**config.mk**
```make
export PLATFORM = asap7
export DESIGN_NAME = instr_load_sequencer
export DESIGN_NICKNAME = d
export VERILOG_FILES = /design/src/rtl/instr_load_pkg.sv /design/src/rtl/instr_addr_counter.sv /design/src/rtl/instr_load_sequencer.sv
export SDC_FILE = /design/constraint.sdc
export NUM_CORES = 1
export LEC_CHECK = 0
export BUFFER_PORTS_ARGS = -buffer_cell BUFx2_ASAP7_75t_R
export CORE_MARGIN = 2
export CORE_UTILIZATION = 47
export CORNER = BC
export CTS_CLUSTER_SIZE = 40
export DETAILED_ROUTE_END_ITERATION = 7
export GPL_TIMING_DRIVEN = 1
export HOLD_SLACK_MARGIN = 10.0
export PLACE_DENSITY_LB_ADDON = 0.25
export SLEW_MARGIN = 20
export SYNTH_ARGS = -nofsm -noshare
export SYNTH_HDL_FRONTEND = slang
export SYNTH_SLANG_ARGS = --single-unit
```
**constraint.sdc**
```tcl
# times in ps, capacitances in fF
create_clock -name clock -period 213 [get_ports clock]
set_input_delay 0 -clock clock [delete_from_list [all_inputs] [get_ports clock]]
set_output_delay 0 -clock clock [all_outputs]
set_load 0.5 [all_outputs]
```
**src/rtl/instr_load_pkg.sv**
```systemverilog
// Shared state encoding and opcode constants for the instruction load sequencer
// and its control decoder.
package instr_load_pkg;

  typedef enum logic [1:0] {
    IDLE = 2'd0,
    LOAD = 2'd1,
    DONE = 2'd2
  } load_state_e;

  localparam int OPC_W = 6;
  localparam logic [OPC_W-1:0] TERM_OPCODE_DEF = 6'b000000;

  function automatic logic opc_is_term(input logic [OPC_W-1:0] opc,
                                       input logic [OPC_W-1:0] term);
    return opc == term;
  endfunction

endpackage

```
**src/rtl/instr_addr_counter.sv**
```systemverilog
// Write pointer and word counter for the load sequencer: the pointer wraps at
// DEPTH, the count saturates at DEPTH, and full is reported only when not wrapping.
module instr_addr_counter #(
  parameter int DEPTH   = 256,
  parameter bit WRAP_EN = 1'b0,
  localparam int ADDR_W = $clog2(DEPTH)
) (
  input  logic              clk,
  input  logic              srst,
  input  logic              clear_i,
  input  logic              incr_i,
  output logic [ADDR_W-1:0] ptr_o,
  output logic [ADDR_W:0]   count_o,
  output logic              full_o,
  output logic              wrap_o
);

  localparam logic [ADDR_W-1:0] PTR_LAST = ADDR_W'(DEPTH - 1);
  localparam logic [ADDR_W:0]   CNT_MAX  = (ADDR_W + 1)'(DEPTH);

  logic [ADDR_W-1:0] ptr_q, ptr_d;
  logic [ADDR_W:0]   count_q, count_d;

  always_comb begin
    ptr_d   = ptr_q;
    count_d = count_q;
    if (clear_i) begin
      ptr_d   = '0;
      count_d = '0;
    end else if (incr_i) begin
      // Explicit wrap keeps non-power-of-two depths inside the memory.
      ptr_d   = (ptr_q == PTR_LAST) ? '0 : ptr_q + 1'b1;
      count_d = (count_q == CNT_MAX) ? count_q : count_q + 1'b1;
    end
  end

  always_ff @(posedge clk) begin
    if (srst) begin
      ptr_q   <= '0;
      count_q <= '0;
    end else begin
      ptr_q   <= ptr_d;
      count_q <= count_d;
    end
  end

  assign ptr_o   = ptr_q;
  assign count_o = count_q;
  assign full_o  = !WRAP_EN && (count_q == CNT_MAX);
  assign wrap_o  = WRAP_EN && incr_i && !clear_i && (ptr_q == PTR_LAST);

endmodule

```
**src/rtl/instr_load_sequencer.sv**
```systemverilog
// Streams instruction words into instruction memory and closes a load on a terminator
// opcode. Optional XOR checksum of written words: define INSTR_LOAD_CHECKSUM_EN.
module instr_load_sequencer
  import instr_load_pkg::*;
#(
  parameter int DATA_W                  = 32,
  parameter int DEPTH                   = 256,
  parameter int OPC_MSB                 = 31,
  parameter logic [OPC_W-1:0] TERM_OPCODE = TERM_OPCODE_DEF,
  parameter bit WRAP_EN                 = 1'b0,
  parameter bit STORE_TERM              = 1'b0,
  localparam int ADDR_W                 = $clog2(DEPTH)
) (
  input  logic              clock,
  input  logic              reset,
  input  logic              start,
  input  logic              instrValid,
  input  logic [DATA_W-1:0] instrIn,
  output logic              instrReady,
  output logic              memWe,
  output logic [ADDR_W-1:0] memAddr,
  output logic [DATA_W-1:0] memData,
  output logic [ADDR_W:0]   wordCount,
  output logic              busy,
  output logic              loadDone,
  output logic              full,
  output logic              overflow
`ifdef INSTR_LOAD_CHECKSUM_EN
  ,
  output logic [DATA_W-1:0] checksum
`endif
);

  load_state_e state_q, state_d;

  logic              mem_we_q;
  logic [ADDR_W-1:0] mem_addr_q;
  logic [DATA_W-1:0] mem_data_q;
  logic              overflow_q;

  logic [ADDR_W-1:0] ptr;
  logic              full_w, wrap_w;
  logic              accept, is_term, write_en, cnt_clear, offer_full;

  assign instrReady = (state_q == LOAD) && !full_w;
  // A start in LOAD restarts the image, so the word offered alongside it is dropped.
  assign accept     = instrValid && instrReady && !start;
  assign is_term    = opc_is_term(instrIn[OPC_MSB -: OPC_W], TERM_OPCODE);
  assign write_en   = accept && (!is_term || STORE_TERM);
  assign cnt_clear  = start && (state_q != DONE);
  assign offer_full = (state_q == LOAD) && full_w && instrValid && !start;

  instr_addr_counter #(
    .DEPTH   (DEPTH),
    .WRAP_EN (WRAP_EN)
  ) u_addr_counter (
    .clk     (clock),
    .srst    (reset),
    .clear_i (cnt_clear),
    .incr_i  (write_en),
    .ptr_o   (ptr),
    .count_o (wordCount),
    .full_o  (full_w),
    .wrap_o  (wrap_w)
  );

  always_comb begin
    state_d = state_q;
    case (state_q)
      IDLE: if (start) state_d = LOAD;
      LOAD: if ((accept && is_term) || offer_full) state_d = DONE;
      DONE: state_d = IDLE;
      default: state_d = IDLE;
    endcase
  end

  always_ff @(posedge clock) begin
    if (reset) begin
      state_q    <= IDLE;
      mem_we_q   <= 1'b0;
      mem_addr_q <= '0;
      mem_data_q <= '0;
      overflow_q <= 1'b0;
    end else begin
      state_q  <= state_d;
      mem_we_q <= write_en;
      if (write_en) begin
        mem_addr_q <= ptr;
        mem_data_q <= instrIn;
      end else if (start && state_q == IDLE) begin
        mem_addr_q <= '0;
      end
      if (cnt_clear)                overflow_q <= 1'b0;
      else if (wrap_w || offer_full) overflow_q <= 1'b1;
    end
  end

`ifdef INSTR_LOAD_CHECKSUM_EN
  logic [DATA_W-1:0] checksum_q;

  always_ff @(posedge clock) begin
    if (reset || cnt_clear) checksum_q <= '0;
    else if (write_en)      checksum_q <= checksum_q ^ instrIn;
  end

  assign checksum = checksum_q;
`endif

  assign memWe    = mem_we_q;
  assign memAddr  = mem_addr_q;
  assign memData  = mem_data_q;
  assign busy     = (state_q == LOAD);
  assign loadDone = (state_q == DONE);
  assign full     = full_w;
  assign overflow = overflow_q;

endmodule

```
==> results of run 1 <==
==> logic make-up after synthesis <==
logic type / after synthesis / synth area share (%)
xor+xnor: 5 / 2.15
compound gates: 60 / 17.8
buf+inv: 82 / 13.1
flops: 61 / 46.0
simple gates: 86 / 21.0
==> state kept, by name, summed over array words and instances (netlist names) <==
signal and cells:
memData 32, u_addr_counter.count_o 9, memAddr 8, u_addr_counter.ptr_o 8
state_q 2, memWe 1, overflow 1
==> per-layer routing <==
metal,GRT usage [%],up-vias,wire [µm]
M3,12.8,200,487
M5,2.84,0,55
M7,0,-,0
M2,15.0,1820,388
M4,3.46,55,103
M6,0,0,0
M1,-,1412,-
==> worst max path at each step <==
stage	from	end
detailed placement	u_addr_counter.ptr_o[1]$_SDFFE_PP0P_	u_addr_counter.ptr_o[5]$_SDFFE_PP0P_
finish	u_addr_counter.count_o[0]$_SDFFE_PP0P_	memData[31]$_SDFFE_PP0P_
global placement	u_addr_counter.ptr_o[1]$_SDFFE_PP0P_	u_addr_counter.ptr_o[5]$_SDFFE_PP0P_
CTS	state_q[1]$_SDFFE_PP0P_	memData[27]$_SDFFE_PP0P_
floorplan	u_addr_counter.count_o[6]$_SDFFE_PP0P_	memAddr[0]$_SDFFE_PP0P_
global route	u_addr_counter.count_o[0]$_SDFFE_PP0P_	memData[26]$_SDFFE_PP0P_
==> worst max-delay path, stage by stage (launching register included) <==
cell and delay (ps):
DFFHQNx1 45, AND4x1 25, AND5x2 33, OR3x2 20, BUFx6f 26, NAND2x1 9, OA211x2 26, BUFx2 14
==> power by group <==
part | internal [µW] | switching, µW
Sequential | 445 | 9.07
Combinational | 86.7 | 52.7
Clock | 147 | 153
==> repair_timing <==
item                                   CTS  global route
hold buffers                           101            33
endpoints found under the hold margin   47            33
setup endpoints to repair                0            23
resized for setup                        0             6
setup buffers                            0             3
==> placed cells by master, fill, tap and decap left out, types with 7 or more instances in the layout <==
| master | instances |
|---|---|
| NAND2x1 | 29 |
| DFFHQNx1 | 61 |
| INVx1 | 63 |
| NOR2x1 | 10 |
| AND3x1 | 8 |
| AO32x1 | 7 |
| OA211x2 | 35 |
| AND2x2 | 8 |
| OR3x1 | 7 |
| BUFx2 | 234 |
| OAI21x1 | 10 |
| BUFx3 | 12 |
==> layout make-up <==
class / instances / area (µm²) / area share [%]
clock buffers: 14 / 1.43 / 2.45
inverters: 64 / 2.81 / 4.83
multi-input cells: 151 / 16.1 / 27.7
flip-flops and latches: 61 / 17.8 / 30.5
well taps: 64 / 1.87 / 3.20
repair buffers: 239 / 18.3 / 31.4
==> per-stage QoR <==
step	utilization (%)	hold WS (ps)	TNS, ps
after detailed placement	59.7	22.6	0
final	75.3	14.9	0
after global placement	59.7	22.5	0
after floorplan	-	11.1	0
after global routing	75.3	12.2	-0.323
after CTS	71.0	-8.04	0
==> flow_summary.toml, run 1 <==
[status]
outcome = "completed"

[synthesis]
ys_ff_latch = 61
synth_area_um2 = 38.7
synth_top_area_cell = "DFFHQNx1"
synth_top_area_share_pct = 46.0
synth_warnings = 1
ys.flop_type = "DFFHQNx1"
synth_seq_area_share_pct = 46.0
synth_cells = 294
yosysMostFrequentCell = "INVx1"
netlist_top_cells_area = "DFFHQNx1 (46%), OA211x2 (11%), NAND2x1 (7.7%)"
async_flop_share_pct = 0
syn_nets = 330
synthTopCellsByCount = "INVx1 (64), DFFHQNx1 (61), OA211x2 (35), NAND2x1 (34)"
avgSynthCellArea_um2 = 0.131
synth_cell_types = 28

[final_layout]
final_area_um2 = 58.3
fin_cells = 593
area_growth_pct = 50.8
fillCellCount = 369
layout.nets = 562
drive_gt1_share_pct = 60.5
n_antenna_cell = 0

[floorplan]
ios = 91
row_count = 32
die_x_um = 13.1
die_h_um = 13.1
start_util_pct = 49.9
coreArea_um2 = 77.4
dieArea_um2 = 171

[pwr]
power_uw = 893
peakVddDrop_mv = 4.20
p_leak_uw = 0.0384
p_per_area_nw_per_um2 = 15300

[place]
place_congestion = 0.527
hpwl_um = 626
port_buffers = 90
dp_slack_ps = 12.1
detailed_place.area_um2 = 46.2
dp_cells = 441

[drt]
drt_pass1_iterations = 2
wl_per_cell_um = 1.75
via_per_inst = 5.88
num_vias = 3487
ant_nets = 0
wl_um = 1040
drt-initial-drc-count = 51
drc_errors = 0

[timing]
finalSetupViolations = 0
period_needed_ps = 210
worstMarginPinSlew_ps = 59.1
fin_skew_ps = 4.47
final_max_slew_viol_count = 0
slew_headroom_pct = 81.5
rsz0062_at_grt = "true"
hold_viol_final = 0
fin_ws_ps = 2.96
finalCritPeriodShare_pct = 98.6
fmax_mhz = 4760

[clock_tree]
clockRootBuffer = "BUFx2"
clock_path_buffers = 2
tritoncts = "built"
cts_num_sinks = 61
numCtsBuffers = 9
clock_latency_ps = 46
path_clk_slew_ps = 23
cts.htree.levels = 3

[worst_hold_path]
hp-start = "instrIn[26]"
worstHoldPathCells = 5
min_to = "memData[26]$_SDFFE_PP0P_"
hp-class = "in -> reg"

[global_route]
grt_overflow = 0
grt_use_total_pct = 6.95
grt_pass1_wl_um = 1520
grt_pass1_vias = 3125
grt_max_degree = 48

[worst_setup_path]
rr_endpoint = "memData[31]$_SDFFE_PP0P_"
ff2ff_setup_slack_ps = 3
critical_path_class = "reg -> reg"
start_kind = "flop"
cp_max_fo = 34
arrival_ps = 254
end_kind = "flop"
r2r-start = "u_addr_counter.count_o[0]$_SDFFE_PP0P_"
rr_worst_depth = 7
cp_data_required_time_ps = 257

[run]
drv_cap = 0
Note: power is estimated with default switching activity, not from simulation.
==> run 2: changes to the inputs <==
- SYNTH_HIERARCHICAL: not set -> 1
- SYNTH_MINIMUM_KEEP_SIZE: not set -> 0
==> run 2 against run 1 <==
Wire length increased by 0.19%. Worst hold slack got worse by 2.5 ps. Highest routed layer unchanged. Fmax decreased by 10%. Count of clock-buffer cells in the layout increased by 1. Critical path depth increased by 4. The run now ends with setup timing unresolved. Power increased by 4.8%.
==> flow_summary.toml, run 2 <==
[synthesis]
synth_comb_area_leader = "simple AND/OR/NAND/NOR gates"
synth_top_area_cell = "DFFHQNx1"
netlist_top_cells_area = "DFFHQNx1 (45%), OA211x2 (9.5%), OR3x1 (8.4%)"
syn_nets = 342
synthSimpleGateAreaFrac_pct = 24.3
synth_warnings = 33
ys_ff_latch = 61
synth_cells = 306
synth-xor-area-share_pct = 1.22
synth_cell_types = 34
synthTopCellsByCount = "INVx1 (62), DFFHQNx1 (61), OR3x1 (38), OA211x2 (32), NOR2x1 (13)"
synthAdderAreaFrac_pct = 0
ys.flop_type = "DFFHQNx1"
synth_top_area_share_pct = 45.2
synth-compound-area-share_pct = 16.9
async_flop_share_pct = 0
synth_area_um2 = 39.4
avgSynthCellArea_um2 = 0.129
synth_seq_area_share_pct = 45.2
yosysMostFrequentCell = "INVx1"

[timing]
worstMarginPinSlew_ps = 58.0
finalSetupViolations = 48
period_needed_ps = 234
holdWs_ps = 12.4
fin_skew_ps = 4.58
slew_headroom_pct = 81.9
final_max_slew_viol_count = 0
fmax_mhz = 4270
finalSetupTns_ps = -698
fin_ws_ps = -21.2
rsz0062_at_grt = "true"
hold_viol_final = 0
finalCritPeriodShare_pct = 110

[worst_hold_path]
min_to = "memData[17]$_SDFFE_PP0P_"
hp-start = "instrIn[17]"
worstHoldPathCells = 5
hp-class = "in -> reg"

[final_layout]
drive_gt1_share_pct = 58.0
n_antenna_cell = 0
layout.nets = 545
area_growth_pct = 47.5
layout_common_cells = "BUFx2 (177), INVx1 (61), DFFHQNx1 (60)"
largest_reg_flops = 32
fillCellCount = 426
mostFrequentLayoutCell = "BUFx2"

[place]
dp_slack_ps = -30.8
port_buffers = 90
place_congestion = 0.548
hpwl_um = 680

[drt]
drt-initial-drc-count = 94
drt_pass1_iterations = 5
m2Wirelength_um = 380
wl_um = 1040
ant_nets = 0
m3_length_um = 506
wl_m4_um = 97
wl_per_cell_um = 1.79
drc_errors = 0
via_per_inst = 6.18
num_vias = 3587

[worst_setup_path]
critical_path_class = "reg -> reg"
end_kind = "flop"
rr_worst_depth = 11
rr_endpoint = "u_addr_counter/count_o[8]$_SDFFE_PP0P_"
start_kind = "flop"
arrival_ps = 276
cp_max_fo = 6
ff2ff_setup_slack_ps = -21
cp_data_required_time_ps = 255
r2r-start = "u_addr_counter/count_o[4]$_SDFFE_PP0P_"

[global_route]
grt_use_total_pct = 7.16
grt_overflow = 0
grt_pass1_vias = 3404
grt_pass1_wl_um = 1650
grt_max_degree = 35

[floorplan]
coreArea_um2 = 80.8
ios = 91
dieArea_um2 = 173
die_h_um = 13.2
die_x_um = 13.2
row_count = 33
start_util_pct = 48.7

[run]
drv_cap = 0

[pwr]
peakVddDrop_mv = 6.78
p_per_area_nw_per_um2 = 16100
p_leak_uw = 0.0410

[clock_tree]
cts.htree.levels = 3
clockRootBuffer = "BUFx2"
tritoncts = "built"
cts_num_sinks = 61
clock_path_buffers = 2
numCtsBuffers = 9
path_clk_slew_ps = 25
clock_latency_ps = 45

[status]
outcome = "finished, violations left"
violations = "setup timing"
## run 2: cell count changes after synthesis, sizes merged, moves of 2 or more
cell   before  now
OR3         8   38
OAI21      10    4
NOR2       11   13
BUF        18   16
NAND2      34    5
INV        64   67
OR5         4    6
OA211      35   32
AND3        8   12
AO21        1    4
AND5        1    3
## run 2: layout make-up
type | instances | area [µm²] | area share (%)
clock inverters | 1 | 0.0729 | 0.125
repair buffers | 208 | 16.3 | 28.0
flip-flops and latches | 61 | 17.8 | 30.6
clock buffers | 15 | 1.82 | 3.14
tie cells | 1 | 0.0437 | 0.0753
well taps | 66 | 1.92 | 3.31
inverters | 67 | 3.18 | 5.47
multi-input cells | 161 | 17.0 | 29.2
## run 2: how the worst max path moves through the flow
stage / start / depth (start not counted) / to
4_1_cts: u_addr_counter/count_o[3]$_SDFFE_PP0P_ / 11 / u_addr_counter/count_o[8]$_SDFFE_PP0P_
3_5_place_dp: u_addr_counter/count_o[8]$_SDFFE_PP0P_ / 11 / u_addr_counter/count_o[8]$_SDFFE_PP0P_
6_report: u_addr_counter/count_o[4]$_SDFFE_PP0P_ / 11 / u_addr_counter/count_o[8]$_SDFFE_PP0P_
5_1_grt: u_addr_counter/count_o[4]$_SDFFE_PP0P_ / 12 / u_addr_counter/count_o[6]$_SDFFE_PP0P_
3_3_place_gp: u_addr_counter/count_o[8]$_SDFFE_PP0P_ / 11 / u_addr_counter/count_o[8]$_SDFFE_PP0P_
2_1_floorplan: u_addr_counter/count_o[5]$_SDFFE_PP0P_ / 12 / u_addr_counter/ptr_o[7]$_SDFFE_PP0P_
## run 2: per-stage QoR
| step | total power (µW) | area [µm²] | std cells | util [%] |
|---|---|---|---|---|
| floorplan | 519 | 39.8 | 306 | - |
| global placement | 552 | 48.8 | 472 | 60.4 |
| detailed placement | 552 | 48.8 | 472 | 60.4 |
| CTS | 934 | 57.2 | 571 | 70.7 |
| global route | 958 | 58.1 | 580 | 71.9 |
| finish | 936 | 58.1 | 580 | 71.9 |
## run 2: repair_timing
action	in CTS	in global routing
setup buffers	5	8
hold buffers	75	1
gates cloned	3	2
hold endpoints to repair	46	1
resized for setup	12	9
endpoints found under the setup margin	54	58
pin swaps	7	14
## run 2: critical path, stage by stage, from the launching register on
cell and delay (ps):
DFFHQNx1 41, AND4x2 17, AND5x2 16, AND2x4 15, INVx3 6, AND5x2 25
NAND2x2 11, INVx5 9, INVx8 6, OR5x1 42, OR4x1 27, AND3x2 13
## run 2: kinds of logic (layout without fill, tap and decap cells)
family | count (synthesis) | count (layout)
simple gates | 100 | 100
buf+inv | 83 | 291
flops | 61 | 61
compound gates | 58 | 58
xor+xnor | 3 | 3
other cells | 1 | 1
## run 2: metal layers
| metal | vias to the layer above | share of wire (%) | track usage, % |
|---|---|---|---|
| M2 | 1823 | 37 | 14.7 |
| M6 | 0 | 0 | 0 |
| M4 | 61 | 9.4 | 2.77 |
| M7 | - | 0 | 0 |
| M1 | 1441 | - | - |
| M5 | 0 | 5.0 | 2.83 |
| M3 | 262 | 49 | 14.5 |
## run 2: power by group
part           switching [µW]  internal (µW)
clock                     159            206
sequential               3.57            444
combinational            50.4           73.3
==> run 3: changes to the inputs <==
- REMOVE_ABC_BUFFERS: not set -> 1
==> run 3 against run 2 <==
The run still ends with setup timing unresolved. Critical path depth shrank 2. Highest routed layer unchanged. Worst setup slack worse by 1.5 ps. Count of clock-buffer cells in the layout is 2 lower. Sequential power hardly changed. Die area unchanged. Clock skew down 0.66 ps.
==> flow_summary.toml, run 3 (synthesis results as in run 2) <==
[status]
outcome = "finished, violations left"
violations = "setup timing"

[timing]
fin_ws_ps = -22.7
finalSetupTns_ps = -828
slew_headroom_pct = 84.6
hold_viol_final = 0
period_needed_ps = 236
worstMarginPinSlew_ps = 49.3
finalCritPeriodShare_pct = 111
final_max_slew_viol_count = 0
rsz0062_at_grt = "true"
finalSetupViolations = 48
fmax_mhz = 4240
fin_skew_ps = 3.92

[global_route]
grt_use_total_pct = 7.55
grt_pass1_vias = 3486
grt_overflow = 0
grt_max_degree = 28
grt_pass1_wl_um = 1730

[worst_setup_path]
max_stage_delay_ps = 45
crit_slowest_cell = "OR5x2"
crit_family = "simple AND/OR/NAND/NOR gates"
cp_max_fo = 8
end_kind = "flop"
r2r-start = "u_addr_counter/count_o[8]$_SDFFE_PP0P_"
crit_start = "u_addr_counter/count_o[8]$_SDFFE_PP0P_"
cp_data_required_time_ps = 257
arrival_ps = 280
critical_path_class = "reg -> reg"
start_kind = "flop"
critPathBufInv = 4
crit_chain = "INVx2, AND5x2, AND2x4, BUFx3, BUFx4f, OR5x2, BUFx6f, OR3x1, OA211x2"

[final_layout]
fin_cells = 582
fillCellCount = 401
drive_gt1_share_pct = 58.3
final_area_um2 = 58.3
layout.nets = 547
largest_reg_flops = 32
n_antenna_cell = 0
layout_common_cells = "BUFx2 (182), DFFHQNx1 (61), INVx1 (60)"
mostFrequentLayoutCell = "BUFx2"
area_growth_pct = 47.9

[run]
drv_cap = 0

[drt]
drt-initial-drc-count = 115
ant_nets = 0
wl_um = 1100
drt_pass1_iterations = 4
drc_errors = 0
wl_per_cell_um = 1.89
via_per_inst = 6.34
num_vias = 3690

[clock_tree]
cts.htree.levels = 3
path_clk_slew_ps = 25
cts_num_sinks = 61
numCtsBuffers = 9
clock_latency_ps = 45
tritoncts = "built"
clock_path_buffers = 2
clockRootBuffer = "BUFx2"

[worst_hold_path]
hp-class = "in -> reg"
hp-start = "instrIn[4]"

[place]
hpwl_um = 731
place_congestion = 0.540
port_buffers = 90
detailed_place.area_um2 = 48.9
dp_cells = 476

[floorplan]
die_x_um = 13.2
die_h_um = 13.2
row_count = 33
start_util_pct = 48.7
ios = 91
coreArea_um2 = 80.8
dieArea_um2 = 173

[pwr]
p_leak_uw = 0.0407
power_uw = 857
p_per_area_nw_per_um2 = 14700
peakVddDrop_mv = 4.29
## run 3: cell count changes in the layout (fill, tap and decap cells not counted), sizes merged
cell  previous run  this run
INV             68        70
## run 3: path summary, 6_finish.rpt
kind | slack, ps | end | cells past startpoint
worst max-delay path | -23 | memData[22]$_SDFFE_PP0P_ | 9
worst min-delay path | 13 | memData[4]$_SDFFE_PP0P_ | 5
worst max register to register | -23 | memData[22]$_SDFFE_PP0P_ | 9
worst min register to register | 46 | memAddr[7]$_SDFFE_PP0P_ | 2
## run 3: what timing repair did
item	CTS	global route
hold endpoints to repair	48	2
hold buffers	79	2
setup buffers	4	2
pin swaps	10	14
endpoints found under the setup margin	54	56
resized for setup	23	12
gates cloned	4	0
## run 3: cell type report
class	count	area (µm²)	share of cell area (%)
sequential	61	17.8	30.5
multi-input combinational	161	17.0	29.2
timing repair buffer	210	17.0	29.1
inverter	67	3.15	5.41
tap	66	1.92	3.30
clock buffer	13	1.15	1.98
clock inverter	3	0.219	0.375
tie	1	0.0437	0.0751
## run 3: layer usage
metal	GRT usage (%)	wire length, µm	vias up
M7	0	0	-
M6	0	0	0
M5	2.56	43	0
M4	3.24	120	51
M3	15.0	528	268
M2	15.9	407	1926
M1	-	-	1445
## run 3: through the flow
| step | hold slack [ps] | worst slack, ps | util (%) |
|---|---|---|---|
| final | 12.5 | -22.7 | 72.1 |
| after global routing | 10.3 | -26.3 | 72.1 |
| after CTS | 11.4 | -24.1 | 71.2 |
| after detailed placement | 23.0 | -35.2 | 60.5 |
| after global placement | 22.6 | -32.7 | 60.5 |
| after floorplan | 9.43 | -84.5 | - |
## run 3: where the power goes
part / total, µW / internal (µW) / switching (µW)
clock network: 281 / 118 / 163
registers: 447 / 444 / 3.56
logic: 129 / 77.6 / 51.4
## run 3: worst reg2reg max path: cells and delay by family, from the launching register on
family	cells	stage delay (ps)
flops	1	45
buf+inv	4	59
simple gates	4	107
compound gates	1	26
